### src/rtl/ram_arbiter.sv
// Round-robin arbiter that lets PORTS requesters share a single ram with separate read and write ports.
// Only one transaction is in flight at a time, and a watchdog aborts any access the ram never acknowledges.
module ram_arbiter #(
    parameter int WIDTH   = 8,
    parameter int DEPTH   = 8,
    parameter int PORTS   = 4,
    parameter int TIMEOUT = 16,
    localparam int AW     = (DEPTH > 1) ? $clog2(DEPTH) : 1,
    localparam int PW     = (PORTS > 1) ? $clog2(PORTS) : 1
) (
    input  logic                   clock,
    input  logic                   reset,
    input  logic [PORTS-1:0]       req_valid,
    input  logic [PORTS-1:0]       req_write,
    input  logic [PORTS*AW-1:0]    req_address,
    input  logic [PORTS*WIDTH-1:0] req_wdata,
    output logic [PORTS-1:0]       req_ready,
    output logic [PORTS-1:0]       rsp_valid,
    output logic                   rsp_error,
    output logic [WIDTH-1:0]       rsp_data,
    output logic                   busy,
    output logic                   ram_read_valid,
    input  logic                   ram_read_ready,
    output logic [AW-1:0]          ram_read_address,
    input  logic [WIDTH-1:0]       ram_read_data,
    output logic                   ram_write_valid,
    input  logic                   ram_write_ready,
    output logic [AW-1:0]          ram_write_address,
    output logic [WIDTH-1:0]       ram_write_data
);

    localparam int TW = (TIMEOUT > 1) ? $clog2(TIMEOUT) : 1;

    typedef enum logic [1:0] {IDLE, BUSY, DONE} state_t;

    state_t             state_q, state_d;
    logic [PW-1:0]      ptr_q, ptr_d;
    logic [PW-1:0]      grant_q, grant_d;
    logic               op_write_q, op_write_d;
    logic [AW-1:0]      addr_q, addr_d;
    logic [WIDTH-1:0]   wdata_q, wdata_d;
    logic [TW-1:0]      timer_q, timer_d;
    logic [WIDTH-1:0]   rsp_data_q, rsp_data_d;
    logic [PORTS-1:0]   req_ready_q, req_ready_d;
    logic [PORTS-1:0]   rsp_valid_q, rsp_valid_d;
    logic               rsp_error_q, rsp_error_d;
    logic               rd_valid_q, rd_valid_d;
    logic               wr_valid_q, wr_valid_d;

    logic [AW-1:0]      addr_arr  [PORTS];
    logic [WIDTH-1:0]   wdata_arr [PORTS];

    for (genvar gi = 0; gi < PORTS; gi++) begin : g_unpack
        assign addr_arr[gi]  = req_address[gi*AW +: AW];
        assign wdata_arr[gi] = req_wdata[gi*WIDTH +: WIDTH];
    end

    // Scan from the farthest candidate to the nearest, so the port closest to ptr+1 wins.
    logic          grant_hit;
    logic [PW-1:0] grant_idx;
    logic [PW-1:0] cand;

    always_comb begin
        grant_hit = 1'b0;
        grant_idx = '0;
        cand      = '0;
        for (int off = PORTS; off >= 1; off--) begin
            cand = PW'((int'(ptr_q) + off) % PORTS);
            if (req_valid[cand]) begin
                grant_hit = 1'b1;
                grant_idx = cand;
            end
        end
    end

    logic             ram_ack;
    logic             timeout_hit;
    logic [PORTS-1:0] grant_onehot;

    assign ram_ack      = op_write_q ? ram_write_ready : ram_read_ready;
    assign timeout_hit  = (TIMEOUT != 0) && (timer_q == TW'(TIMEOUT - 1));
    assign grant_onehot = PORTS'(1) << grant_q;

    always_comb begin
        state_d     = state_q;
        ptr_d       = ptr_q;
        grant_d     = grant_q;
        op_write_d  = op_write_q;
        addr_d      = addr_q;
        wdata_d     = wdata_q;
        timer_d     = timer_q;
        rsp_data_d  = rsp_data_q;
        req_ready_d = '0;
        rsp_valid_d = '0;
        rsp_error_d = 1'b0;
        rd_valid_d  = rd_valid_q;
        wr_valid_d  = wr_valid_q;
        case (state_q)
            IDLE: begin
                if (grant_hit) begin
                    grant_d    = grant_idx;
                    op_write_d = req_write[grant_idx];
                    addr_d     = addr_arr[grant_idx];
                    wdata_d    = wdata_arr[grant_idx];
                    timer_d    = '0;
                    rd_valid_d = ~req_write[grant_idx];
                    wr_valid_d = req_write[grant_idx];
                    state_d    = BUSY;
                end
            end
            BUSY: begin
                // A real acknowledge beats the watchdog when both land on the same edge.
                if (ram_ack) begin
                    if (!op_write_q) begin
                        rsp_data_d  = ram_read_data;
                        rsp_valid_d = grant_onehot;
                    end
                    req_ready_d = grant_onehot;
                    rd_valid_d  = 1'b0;
                    wr_valid_d  = 1'b0;
                    state_d     = DONE;
                end else if (timeout_hit) begin
                    req_ready_d = grant_onehot;
                    rsp_error_d = 1'b1;
                    rd_valid_d  = 1'b0;
                    wr_valid_d  = 1'b0;
                    state_d     = DONE;
                end else begin
                    timer_d = timer_q + TW'(1);
                end
            end
            DONE: begin
                ptr_d   = grant_q;
                timer_d = '0;
                state_d = IDLE;
            end
            default: state_d = IDLE;
        endcase
    end

    always_ff @(posedge clock) begin
        if (reset) begin
            state_q     <= IDLE;
            ptr_q       <= PW'(PORTS - 1);
            grant_q     <= '0;
            op_write_q  <= 1'b0;
            addr_q      <= '0;
            wdata_q     <= '0;
            timer_q     <= '0;
            rsp_data_q  <= '0;
            req_ready_q <= '0;
            rsp_valid_q <= '0;
            rsp_error_q <= 1'b0;
            rd_valid_q  <= 1'b0;
            wr_valid_q  <= 1'b0;
        end else begin
            state_q     <= state_d;
            ptr_q       <= ptr_d;
            grant_q     <= grant_d;
            op_write_q  <= op_write_d;
            addr_q      <= addr_d;
            wdata_q     <= wdata_d;
            timer_q     <= timer_d;
            rsp_data_q  <= rsp_data_d;
            req_ready_q <= req_ready_d;
            rsp_valid_q <= rsp_valid_d;
            rsp_error_q <= rsp_error_d;
            rd_valid_q  <= rd_valid_d;
            wr_valid_q  <= wr_valid_d;
        end
    end

    assign req_ready         = req_ready_q;
    assign rsp_valid         = rsp_valid_q;
    assign rsp_error         = rsp_error_q;
    assign rsp_data          = rsp_data_q;
    assign busy              = (state_q != IDLE);
    assign ram_read_valid    = rd_valid_q;
    assign ram_read_address  = addr_q;
    assign ram_write_valid   = wr_valid_q;
    assign ram_write_address = addr_q;
    assign ram_write_data    = wdata_q;

endmodule

### config.mk
export PLATFORM = asap7
export DESIGN_NAME = ram_arbiter
export DESIGN_NICKNAME = d
export VERILOG_FILES = /design/src/rtl/ram_arbiter.sv
export SDC_FILE = /design/constraint.sdc
export NUM_CORES = 1
export LEC_CHECK = 0
export BUFFER_PORTS_ARGS = -buffer_cell BUFx2_ASAP7_75t_R
export CAP_MARGIN = 20
export CORE_MARGIN = 1
export CORE_UTILIZATION = 54
export CORNER = TC
export DETAILED_ROUTE_END_ITERATION = 8
export PLACE_DENSITY = 0.88
export SYNTH_ARGS = -nofsm -noshare
export SYNTH_HDL_FRONTEND = slang
export SYNTH_SLANG_ARGS = --single-unit
### constraint.sdc
# times in ps, capacitances in fF
create_clock -name clock -period 770 [get_ports clock]
set_clock_uncertainty 15 [all_clocks]
set_input_delay 77 -clock clock [delete_from_list [all_inputs] [get_ports clock]]
set_output_delay 77 -clock clock [all_outputs]
set_load 0.5 [all_outputs]
# --- Word-level counts from Yosys, hierarchy flattened ---
# Index checks and enable logic that the tools add are counted.
word_totals:
  romBits: 0
  latch_bits: 0
  input_bits: 64
  mem_count: 0
  reg_bits: 41
  output_inout_bits: 34
  ramBits: 0
  word_cells: 91
op_classes:
  mux: 42
  n_eq_ne: 7
  shift: 1
  div: 0
  addsub: 5
  bitwise: 5
  mul: 0
  n_reduce_logical: 12
  order_cmp: 6
op_table:
  columns: ["operator", "count"]
  rows:
  - ["4-bit two-way mux", 5]
  - ["8-bit binary-select mux with 2-bit select", 1]
  - ["8-bit two-way mux", 2]
  - ["2-bit by 3-bit < comparator with 1-bit output, second input constant", 5]
  - ["1-bit two-way mux", 15]
  - ["2-bit two-way mux", 7]
  - ["4-bit case mux with 3 select lines", 1]
  - ["1-bit binary-select mux with 2-bit select", 5]
  - ["3-bit binary-select mux with 2-bit select", 1]
  - ["3-bit two-way mux", 2]
  - ["2-bit inequality test, second input constant", 3]
  - ["3-bit AND reduction", 2]
  - ["2-bit by 1-bit adder with 2-bit output, second input constant", 2]
  - ["2-bit adder, second input constant", 2]
  - ["4-bit by 1-bit adder with 4-bit output, second input constant", 1]
  - ["4-bit equality test, second input constant", 1]
  - ["1-bit inverter", 4]
  - ["1-bit case mux with 2 select lines", 2]
  - ["2-bit case mux with 2 select lines", 1]
  - ["2-bit AND reduction", 2]
  - ["4-bit AND reduction", 1]
  - ["2-bit nonzero test", 2]
  - ["4-bit OR reduction", 1]
  - ["1-bit by 2-bit left shift with 4-bit output, first input constant", 1]
  - ["other kinds (9)", 9]

# --- Depth between registers and ports, before layout ---
# Gate-level depths: netlist of run 1.
logic_depth:
  word_depth: 12
  depth_mapped: 7
  depth_no_buf: 6

# --- Worst setup path after synthesis of run 1 ---
# No wires, ideal clock.
synth_path:
  path_kind: "input -> register"
  start: "input port req_valid[2]"
  end: "register wdata_q[2], in the netlist ram_write_data[2]"
  arrival_ps: 258.5
  path_slack_ps: 490.1
  n_path_buf: 1
  path_stages: 7
  path_cell_list: "INVx1 OA211x2 AO21x2 BUFx6f AND2x4 OA211x2 AO221x1"
synth_between:
  elab_chain_cells: 10
  word_cells_on_any_way: 21
  cone_classes: "mux (19); bitwise (1); reduce/logical (1)"
synth_rtl:
  columns: ["element", "line_no", "text"]
  rows:
  - ["from (decl)", "13", "input logic [PORTS-1:0] req_valid,"]
  - ["1-bit binary-select mux with 2-bit select", "69", "if (req_valid[cand]) begin"]
  - ["1-bit two-way mux (implied by the code)", "69", null]
  - ["2-bit two-way mux (4 in a row)", "69", null]
  - ["2-bit inverter with 3-bit output (implied by the code)", "104", "wdata_d = wdata_arr[grant_idx];"]
  - ["8-bit binary-select mux with 2-bit select", "104", null]
  - ["8-bit two-way mux (implied by the code) (2 in a row)", "104", null]
  - ["to (signal assigned)", "162", "wdata_q <= wdata_d;"]
  - ["to (decl)", "41", "logic [WIDTH-1:0] wdata_q, wdata_d;"]
# Parallel ways exist; a longest one is shown, timed or not. The select of a mux whose other input is x is not followed.
# A chain may end at the register's enable or synchronous reset.

# --- Worst setup path in the final report of run 1 ---
layout_path:
  start: "register ptr_q[1]"
  end: "register wdata_q[4], in the netlist ram_write_data[4]"
layout_between:
  elab_chain_cells: 11
  word_cells_on_any_way: 25
  cone_classes: "add/sub (4); mux (19); bitwise (1); reduce/logical (1)"
layout_rtl:
  columns: ["element", "line_no", "text"]
  rows:
  - ["from (decl)", "37", "logic [PW-1:0] ptr_q, ptr_d;"]
  - ["from (signal assigned)", "144", "ptr_q <= PW'(PORTS - 1);"]
  - ["from (signal assigned)", "158", "ptr_q <= ptr_d;"]
  - ["2-bit by 1-bit adder with 2-bit output", "68", "cand = PW'((int'(ptr_q) + off) % PORTS);"]
  - ["1-bit binary-select mux with 2-bit select", "69", null]
  - ["1-bit two-way mux (implied by the code)", "69", null]
  - ["2-bit two-way mux (4 in a row)", "69", null]
  - ["2-bit inverter with 3-bit output (implied by the code)", "104", null]
  - ["8-bit binary-select mux with 2-bit select", "104", null]
  - ["8-bit two-way mux (implied by the code) (2 in a row)", "104", null]
# Parallel ways exist; a longest one is shown, timed or not. The select of a mux whose other input is x is not followed.

==> metrics.cfg, run 1 <==
[routing]
wl_m4_um = 65
wl_m3_um = 309
first_pass_iters = 4
avgViaCountPerCell = 6.37
drc = 0
wl_per_cell_um = 1.65
m2Wirelength_um = 249
via_count = 2624
drtIter0Drc = 60
routed_wl_um = 681
ant_nets = 0

[synthesis]
ys_async_sr_fraction_pct = 0
synth_top_area_share_pct = 37.1
ys_warn_count = 1
synth_seq_cells = 41
synth.top_cells.by_count = INVx1, DFFHQNx1, AND2x2
synth_most_common_cell = INVx1
ys_seq_area_share_pct = 37.1
avgSynthCellArea_um2 = 0.120
yosysTopAreaCell = DFFHQNx1
ys_top_cells_by_area = DFFHQNx1, AND2x2, OA211x2
synth_nets = 332
synth.distinct_cells = 27
syn_inst = 268
ys.flop_type = DFFHQNx1
syn_area_um2 = 32.2

[cts]
cts.path.max_buffers = 2
h-tree-depth = 2
clk_pin_slew_ps = 39
clk_latency_ps = 55
root_buffer = BUFx2
cts_setup_buffers = 0
cts_resized = 0
numCtsBuffers = 5
cts_sinks = 41
cts_tree = built
hold_buffers = 0

[sta]
setup-tns-final_ps = 0
post-route-min-period_ps = 308
tightest_slew_ps = 152
timing.final.max_slew_violations = 0
setup_viol = 0
fmax_ghz = 3.24
final_hold_viol_count = 0
rsz0062_at_grt = false
finalCritPeriodShare_pct = 40.0
slew_headroom_pct = 52.6

[finish]
nets = 419
antenna_cells = 0
area_growth_pct = 25.9
fin_util_pct = 69.9
fillers = 348
postLayoutCellArea_um2 = 40.5
drive_above_1_share_pct = 49.4

[pwr]
p_leak_nw = 34.8
irDropWorstVdd_mv = 1.19
switching_share_pct = 28.6
power_density_nw_per_um2 = 4150
p_int_mw = 0.120
power_frac_comb_pct = 28.2
p_total_mw = 0.168
clock_power_share_pct = 25.8
power.switching_mw = 0.0481
seqPwrFrac_pct = 45.9

[global_routing]
grt-ovfl-total = 0
grt.total_usage_pct = 8.98
grt_pass1_wl_mm = 1.13
grt_max_degree = 26
grt_pass1_vias = 2599

[critical_path]
worstPathRequired_ps = 796
cp_data_arrival_time_ps = 334
start_kind = register
crit_path_end_kind = register
path_max_fanout = 22
critical_path_class = reg -> reg

[die]
die_h_um = 9.72
die_area_um2 = 94.5
die_x_um = 9.72
core_um2 = 58.0
rows = 28
io_pins = 98
initial_core_util_pct = 55.5

[placed_design]
portBuffers = 97
place.gp.congestion = 0.526
place_area_um2 = 39.5
dp_hpwl_um = 541

[flow_run]
drv_cap = 0

[worst_hold_path]
hp-class = in -> reg

[outcome]
status = finished, final reports clean

[final timing paths]
kind | start | endpoint | slack (ps) | cells after the start
hold reg to reg | ram_read_valid$_SDFFE_PP0P_ | ram_read_valid$_SDFFE_PP0P_ | 38 | 1
setup / recovery | ptr_q[1]$_SDFFE_PP1P_ | ram_write_data[4]$_SDFFE_PP0P_ | 462 | 6
hold / removal | ram_read_data[2] | rsp_data[2]$_SDFFE_PP0P_ | 33 | 2
setup reg to reg | ptr_q[1]$_SDFFE_PP1P_ | ram_write_data[4]$_SDFFE_PP0P_ | 462 | 6
[worst max-delay path, stage by stage (launching register included)]
cell	delay, ps
DFFHQNx1	65
INVx1	17
AO221x1	38
AOI21x1	65
AND2x2	40
AO21x1	18
AO221x1	30
[per-layer routing]
layer	vias up	part of all wire [%]	global-route usage [%]
M1	1067	-	-
M2	1321	37	19.2
M3	178	45	16.5
M4	58	9.5	3.12
M5	0	8.2	5.32
M6	0	0	0
M7	-	0	0
[registers in the layout, summed over array words and instances (netlist names), 2 cells and up]
| name | count |
|---|---|
| req_ready | 4 |
| ram_write_data | 8 |
| state_q | 2 |
| ram_read_address | 3 |
| rsp_valid | 4 |
| rsp_data | 8 |
| timer_q | 4 |
| grant_q | 2 |
| ptr_q | 2 |
[cell usage in the layout (no fill, tap or decap), types with 2 or more instances in the layout]
master	netlist	layout
OA211x2	20	20
NOR2x1	20	20
AOI211x1	2	2
OA21x2	6	6
AOI21x1	3	3
OR3x1	5	5
OAI21x1	3	3
AO21x1	21	21
AO221x1	10	10
DFFHQNx1	41	41
INVx1	44	44
AND2x4	3	3
AO222x2	3	3
OR4x1	5	5
BUFx2	13	102
AND2x2	35	35
AND3x1	10	10
NAND2x1	13	13
[cells by family after synthesis]
logic type / share of synthesized area [%]
AO/OA/AOI/OAI: 25.8
buffers and inverters: 10.4
flip-flops: 37.1
AND/OR/NAND/NOR: 26.7
[layout make-up]
type / instances / area [µm²] / area share (%)
sequential: 41 / 12.0 / 29.5
timing repair buffer: 97 / 7.07 / 17.4
clock buffer: 7 / 0.919 / 2.27
inverter: 45 / 1.98 / 4.89
clock inverter: 1 / 0.0729 / 0.180
multi-input combinational: 165 / 16.9 / 41.7
tap: 56 / 1.63 / 4.03
[power groups by stage]
stage	Combinational [mW]	Clock (mW)	Sequential, mW
finish	0.0475	0.0435	0.0774
global route	0.0501	0.0451	0.0778
CTS	0.0478	0.0435	0.0774
detailed placement	0.0475	0	0.0802
global placement	0.0469	0	0.0802
floorplan	0.0368	0	0.0784
[metrics by stage]
step	hold WS [ps]	worst slack [ps]	instances
6_report	33.3	462	412
2_1_floorplan	36.0	490	268
3_3_place_gp	39.1	413	404
4_1_cts	32.2	462	412
5_1_grt	29.3	450	412
3_5_place_dp	38.4	409	404
Power figures use the tool's default switching activity.
==> inputs of run 2 (changes only) <==
--- a/config.mk
+++ b/config.mk
@@ -8,10 +8,10 @@
 export BUFFER_PORTS_ARGS = -buffer_cell BUFx2_ASAP7_75t_R
 export CAP_MARGIN = 20
 export CORE_MARGIN = 1
-export CORE_UTILIZATION = 54
+export CORE_UTILIZATION = 50
 export CORNER = TC
 export DETAILED_ROUTE_END_ITERATION = 8
-export PLACE_DENSITY = 0.88
+export PLACE_DENSITY = 0.82
 export SYNTH_ARGS = -nofsm -noshare
 export SYNTH_HDL_FRONTEND = slang
 export SYNTH_SLANG_ARGS = --single-unit
==> constraint.sdc (replaced) <==
# times in ps, capacitances in fF
create_clock -name clock -period 300 [get_ports clock]
set_clock_uncertainty 15 [all_clocks]
set_input_delay 30 -clock clock [delete_from_list [all_inputs] [get_ports clock]]
set_output_delay 30 -clock clock [all_outputs]
set_load 0.5 [all_outputs]
==> metrics.cfg, run 2 (synthesis gave the netlist of run 1 again) <==
[critical_path]
r2r-end = ram_read_address[0]$_SDFFE_PP0P_
r2r_setup_slack_ps = 12  ; -450 ps
r2r_cells = 7  ; +1
start_kind = register
cp_data_arrival_time_ps = 325  ; -9 ps
reg2reg_from = ptr_q[0]$_SDFFE_PP1P_
worstPathRequired_ps = 338  ; -458 ps
crit_path_end_kind = register
path_max_fanout = 8  ; -64%
critical_path_class = reg -> reg

[cts]
cts_tree = built
cts_setup_buffers = 0  ; unchanged
clk_pin_slew_ps = 38  ; about the same
h-tree-depth = 2  ; unchanged
numCtsBuffers = 5  ; unchanged
cts_sinks = 41  ; unchanged
cts.path.max_buffers = 2  ; unchanged
root_buffer = BUFx2
clk_latency_ps = 54  ; about the same

[die]
rows = 29  ; +3.6%
die_area_um2 = 100  ; +6.3%
die_h_um = 10.0  ; +3.1%
io_pins = 98  ; unchanged
initial_core_util_pct = 51.4  ; -4.1 points
die_x_um = 10.0  ; +3.1%
core_um2 = 62.6  ; +7.9%

[finish]
antenna_cells = 0  ; unchanged
final_common_cell = BUFx2
fin_util_pct = 67.3  ; -2.6 points
drive_above_1_share_pct = 52.6  ; +3.2 points
area_growth_pct = 30.9
fillers = 354  ; +1.7%
nets = 443  ; +5.7%
final_cell_mix = BUFx2, INVx1, DFFHQNx1

[sta]
fmax_ghz = 3.47  ; +7.1%
slew_headroom_pct = 74.6  ; +22 points
tightest_slew_ps = 81.4  ; -70.4 ps
finalCritPeriodShare_pct = 95.9  ; +56 points
timing.final.max_slew_violations = 0  ; unchanged
setup-tns-final_ps = 0  ; unchanged
rsz0062_at_grt = false
setup_viol = 0  ; unchanged
worst_hold_slack_ps = 2.28  ; -31.0 ps
final_hold_viol_count = 0  ; unchanged
post-route-min-period_ps = 288  ; -20.4 ps

[outcome]
status = finished, final reports clean

[placed_design]
portBuffers = 97  ; unchanged
place.gp.congestion = 0.538  ; +2.2%
dp_hpwl_um = 516  ; -4.6%

[pwr]
irDropWorstVdd_mv = 2.86  ; +140%
switching_share_pct = 30.0  ; +1.5 points
p_int_mw = 0.286  ; +140%
clock_power_share_pct = 19.7  ; -6.1 points
power_frac_comb_pct = 32.3  ; +4.1 points
seqPwrFrac_pct = 48.0  ; +2.1 points
p_leak_nw = 36.6  ; +5.1%
power_density_nw_per_um2 = 9690  ; +130%
power.switching_mw = 0.123  ; +150%

[worst_hold_path]
worstHoldPathCells = 4  ; +2
holdPathEnd = ram_write_valid$_SDFFE_PP0P_
hp-class = in -> reg
min_from = req_write[2]

[routing]
m2Wirelength_um = 226  ; -9.2%
routed_wl_um = 656  ; -3.7%
via_count = 2661  ; +1.4%
avgViaCountPerCell = 6.08  ; -4.6%
drtIter0Drc = 51  ; -15%
wl_m4_um = 60  ; -7.7%
top_layer_used = M5
wl_m3_um = 306  ; -0.97%
first_pass_iters = 4  ; unchanged
ant_nets = 0  ; unchanged
drc = 0  ; unchanged
wl_per_cell_um = 1.50  ; -9.4%

[global_routing]
grt.total_usage_pct = 8.37  ; -0.61 points
grt_max_degree = 23  ; -12%
grt_pass1_wl_mm = 1.10  ; -2.8%
grt-ovfl-total = 0  ; unchanged
grt_pass1_vias = 2704  ; +4.0%

[flow_run]
drv_cap = 0  ; unchanged

## run 2: timing repair
| action | in CTS | in global routing |
|---|---|---|
| endpoints found under the hold margin | 9 | 3 |
| hold buffers | 10 | 3 |
| resized for setup | 0 | 0 |
## run 2: through the flow
stage | worst slack, ps | cells | power, mW | area, µm²
detailed placement | 19.0 | 417 | 0.332 | 40.6
floorplan | 31.9 | 268 | 0.296 | 32.2
finish | 12.2 | 438 | 0.408 | 42.1
CTS | 11.6 | 435 | 0.409 | 41.9
global route | 0.578 | 438 | 0.421 | 42.1
global placement | 18.4 | 417 | 0.331 | 40.6
## run 2: worst max-delay path by stage
stage / startpoint / slack [ps] / to / depth (start not counted)
after global placement: ptr_q[0]$_SDFFE_PP1P_ / 18 / ram_read_address[0]$_SDFFE_PP0P_ / 7
after floorplan: timer_q[0]$_SDFFE_PP0P_ / 32 / timer_q[2]$_SDFFE_PP0P_ / 7
final: ptr_q[0]$_SDFFE_PP1P_ / 12 / ram_read_address[0]$_SDFFE_PP0P_ / 7
after CTS: ptr_q[0]$_SDFFE_PP1P_ / 12 / ram_read_address[0]$_SDFFE_PP0P_ / 7
after detailed placement: ptr_q[0]$_SDFFE_PP1P_ / 19 / ram_read_address[0]$_SDFFE_PP0P_ / 7
after global routing: ptr_q[1]$_SDFFE_PP1P_ / 0.6 / ram_read_valid$_SDFFE_PP0P_ / 7
## run 2: area by class of cell
type / count / area, µm² / area share (%)
Clock inverter: 1 / 0.0729 / 0.173
Clock buffer: 7 / 0.554 / 1.31
Tap cell: 58 / 1.69 / 4.01
Inverter: 45 / 1.98 / 4.71
Multi-Input combinational cell: 165 / 16.9 / 40.1
Sequential cell: 41 / 12.0 / 28.4
Timing Repair Buffer: 121 / 8.98 / 21.3
## run 2: routing by layer
metal,up-vias,global-route usage (%)
M1,1115,-
M2,1314,16.3
M3,165,16.4
M4,67,3.51
M5,0,4.89
M6,0,0
M7,-,0
## run 2: power by group through the flow
stage	Combinational, mW	Clock (mW)	Sequential [mW]
finish	0.132	0.0803	0.196
detailed placement	0.128	0	0.203
global placement	0.128	0	0.203
floorplan	0.0944	0	0.201
global route	0.139	0.0853	0.197
CTS	0.132	0.0813	0.196
## run 2: critical path: stages (launching register included)
cell and delay [ps]:
DFFHQNx1 64, BUFx3 25, NAND2x1 9, OA211x2 40, NOR2x1 28, NOR2x1 25, AND2x2 34, AO222x2 45
==> inputs of run 3 (changes only) <==
--- a/config.mk
+++ b/config.mk
@@ -5,13 +5,14 @@
 export SDC_FILE = /design/constraint.sdc
 export NUM_CORES = 1
 export LEC_CHECK = 0
+export ABC_AREA = 1
 export BUFFER_PORTS_ARGS = -buffer_cell BUFx2_ASAP7_75t_R
 export CAP_MARGIN = 20
 export CORE_MARGIN = 1
-export CORE_UTILIZATION = 50
+export CORE_UTILIZATION = 52
 export CORNER = TC
 export DETAILED_ROUTE_END_ITERATION = 8
-export PLACE_DENSITY = 0.82
+export PLACE_DENSITY = 0.83
 export SYNTH_ARGS = -nofsm -noshare
 export SYNTH_HDL_FRONTEND = slang
 export SYNTH_SLANG_ARGS = --single-unit
==> metrics.cfg, run 3 <==
[synthesis]
synth_comb_area_leader = compound AO/OA/AOI/OAI gates
ys_top_cells_by_area = DFFHQNx1, AOI21x1, NOR2x1
synth-xor-area-share_pct = 0.917  ; +0.92 points
synth_compound_area_share_pct = 29.4  ; +3.6 points
synth_simple_gate_area_share_pct = 25.3  ; -1.4 points
synth_seq_cells = 41  ; unchanged
ys_seq_area_share_pct = 32.7  ; -4.5 points
ys_warn_count = 1  ; unchanged
synth.top_cells.by_count = INVx1, AOI21x1, DFFHQNx1
ys.flop_type = DFFHQNx1
yosys.area_share.adder_pct = 0  ; unchanged
yosysTopAreaCell = DFFHQNx1
avgSynthCellArea_um2 = 0.114  ; -4.8%
synth_nets = 384  ; +16%
synth_most_common_cell = INVx1
syn_inst = 320  ; +19%
synth.distinct_cells = 24  ; -11%
syn_area_um2 = 36.6  ; +14%
ys_async_sr_fraction_pct = 0  ; unchanged
synth_top_area_share_pct = 32.7  ; -4.5 points

[sta]
tightest_slew_ps = 65.2  ; -16.2 ps
finalCritPeriodShare_pct = 111  ; +15 points
fmax_ghz = 2.99  ; -14%
slew_headroom_pct = 79.6  ; +5.0 points
setup-tns-final_ps = -433  ; -433 ps
final_hold_viol_count = 0  ; unchanged
setup_viol = 17  ; +17
rsz0062_at_grt = true
post-route-min-period_ps = 334  ; +46.4 ps
worst_hold_slack_ps = 0.0220  ; -2.26 ps
fin_ws_ps = -34.2  ; -46.4 ps
timing.final.max_slew_violations = 0  ; unchanged

[cts]
cts_tree = built
clk_latency_ps = 54  ; about the same
cts_sinks = 41  ; unchanged
numCtsBuffers = 5  ; unchanged
root_buffer = BUFx2
cts.path.max_buffers = 2  ; unchanged
clk_pin_slew_ps = 37  ; about the same
h-tree-depth = 2  ; unchanged

[critical_path]
cp_data_arrival_time_ps = 362  ; +36 ps
critical_path_class = reg -> reg
start_kind = register
r2r_setup_slack_ps = -34  ; -46 ps
crit_path_start = ptr_q[0]$_SDFFE_PP1P_
crit_path_end_kind = register
endpoint = ram_write_data[3]$_SDFFE_PP0P_
r2r-end = ram_write_data[3]$_SDFFE_PP0P_
worstPathRequired_ps = 327  ; -10 ps
reg2reg_from = ptr_q[0]$_SDFFE_PP1P_
r2r_cells = 10  ; +3
path_max_fanout = 8  ; unchanged

[pwr]
irDropWorstVdd_mv = 3.10  ; +8.4%
p_leak_nw = 47.6  ; +30%
power_density_nw_per_um2 = 10600  ; +9.7%
p_total_mw = 0.563  ; +38%

[outcome]
status = complete, but fails checks
violations = negative setup slack

[finish]
postLayoutCellArea_um2 = 53.0  ; +26%
final_common_cell = BUFx2
fillers = 318  ; -10%
antenna_cells = 0  ; unchanged
nets = 568  ; +28%
drive_above_1_share_pct = 48.6  ; -4.0 points
area_growth_pct = 44.9
multi_input_area_um2 = 21.0  ; +24%
final_cell_mix = BUFx2, INVx1, AOI21x1, DFFHQNx1, NOR2x1
seq_area_um2 = 12.0  ; unchanged

[routing]
drc = 0  ; unchanged
ant_nets = 0  ; unchanged
first_pass_iters = 3  ; -1
routed_wl_um = 876  ; +34%
wl_per_cell_um = 1.55  ; +3.7%
avgViaCountPerCell = 5.97  ; -1.7%
drtIter0Drc = 54  ; +5.9%
via_count = 3367  ; +27%

[die]
die_x_um = 10.4  ; +3.6%
core_um2 = 67.4  ; +7.6%
initial_core_util_pct = 54.3  ; +2.9 points
rows = 30  ; +3.4%
io_pins = 98  ; unchanged
die_area_um2 = 108  ; +7.4%
die_h_um = 10.4  ; +3.6%

[flow_run]
drv_cap = 0  ; unchanged

[placed_design]
pre_cts_slack_ps = -31.2  ; -50.2 ps
portBuffers = 97  ; unchanged
place.gp.congestion = 0.536  ; -0.43%
dp_hpwl_um = 636  ; +23%
place_area_um2 = 47.2  ; +16%

[global_routing]
grt_pass1_vias = 3266  ; +21%
grt_pass1_wl_mm = 1.43  ; +30%
grt-ovfl-total = 0  ; unchanged
grt.total_usage_pct = 10.0  ; +1.6 points
grt_max_degree = 18  ; -22%

[worst_hold_path]
hp-class = in -> reg

run 3: worst min-delay path by stage:
stage                                       endpoint  cells past startpoint                     from
floorplan           ram_read_address[0]$_SDFFE_PP0P_                      2           req_address[6]
global placement             timer_q[1]$_SDFFE_PP0P_                      1  timer_q[1]$_SDFFE_PP0P_
detailed placement           timer_q[1]$_SDFFE_PP0P_                      1  timer_q[1]$_SDFFE_PP0P_
CTS                   ram_write_data[1]$_SDFFE_PP0P_                      5            req_wdata[17]
global route        ram_read_address[1]$_SDFFE_PP0P_                      5           req_address[7]
finish                ram_write_data[1]$_SDFFE_PP0P_                      5            req_wdata[17]
run 3: cells by family after synthesis:
family                 count (synthesis)
buffers and inverters                 79
flip-flops                            41
AND/OR/NAND/NOR                      102
AO/OA/AOI/OAI                         96
XOR/XNOR                               2
run 3: area by class of cell:
cell class	count	share of cell area [%]
multi-input combinational	202	39.7
timing repair buffer	187	27.5
sequential	41	22.6
inverter	67	5.78
tap	60	3.30
clock buffer	6	1.07
clock inverter	1	0.138
run 3: repair_timing:
item                                    4_1_cts  5_1_grt
gates cloned                                  2        1
resized for setup                             3        6
pin swaps                                    13       15
hold endpoints to repair                     20        0
hold buffers                                 52        0
setup buffers                                 6        1
endpoints found under the setup margin       17       20
run 3: metal layers:
| layer | track usage (%) | wire (µm) | up-vias |
|---|---|---|---|
| M7 | 0 | 0 | - |
| M6 | 0 | 0 | 0 |
| M5 | 4.64 | 65 | 0 |
| M4 | 2.53 | 85 | 57 |
| M3 | 20.7 | 430 | 229 |
| M2 | 20.6 | 294 | 1694 |
| M1 | - | - | 1387 |
run 3: where the power goes:
part           leakage [nW]  switching (mW)  total [mW]  internal, mW
Clock                 0.725          0.0521      0.0846        0.0324
Sequential             9.14          0.0135       0.208         0.194
Combinational          37.7           0.140       0.271         0.130
run 3: per-stage QoR:
step	instances	utilization, %
6_report	564	78.7
5_1_grt	564	78.7
4_1_cts	562	78.1
3_5_place_dp	495	70.1
3_3_place_gp	495	70.1
2_1_floorplan	320	-
run 3: worst max-delay path, stage by stage (launching register included):
cell and delay [ps]:
DFFHQNx1 60, BUFx6f 26, XOR2x1 31, OAI21x1 24, NAND2x2 19, AOI211x1 34, BUFx3 33, NOR2x2 21
NOR2x1 14, OR3x1 31, AOI21x1 13
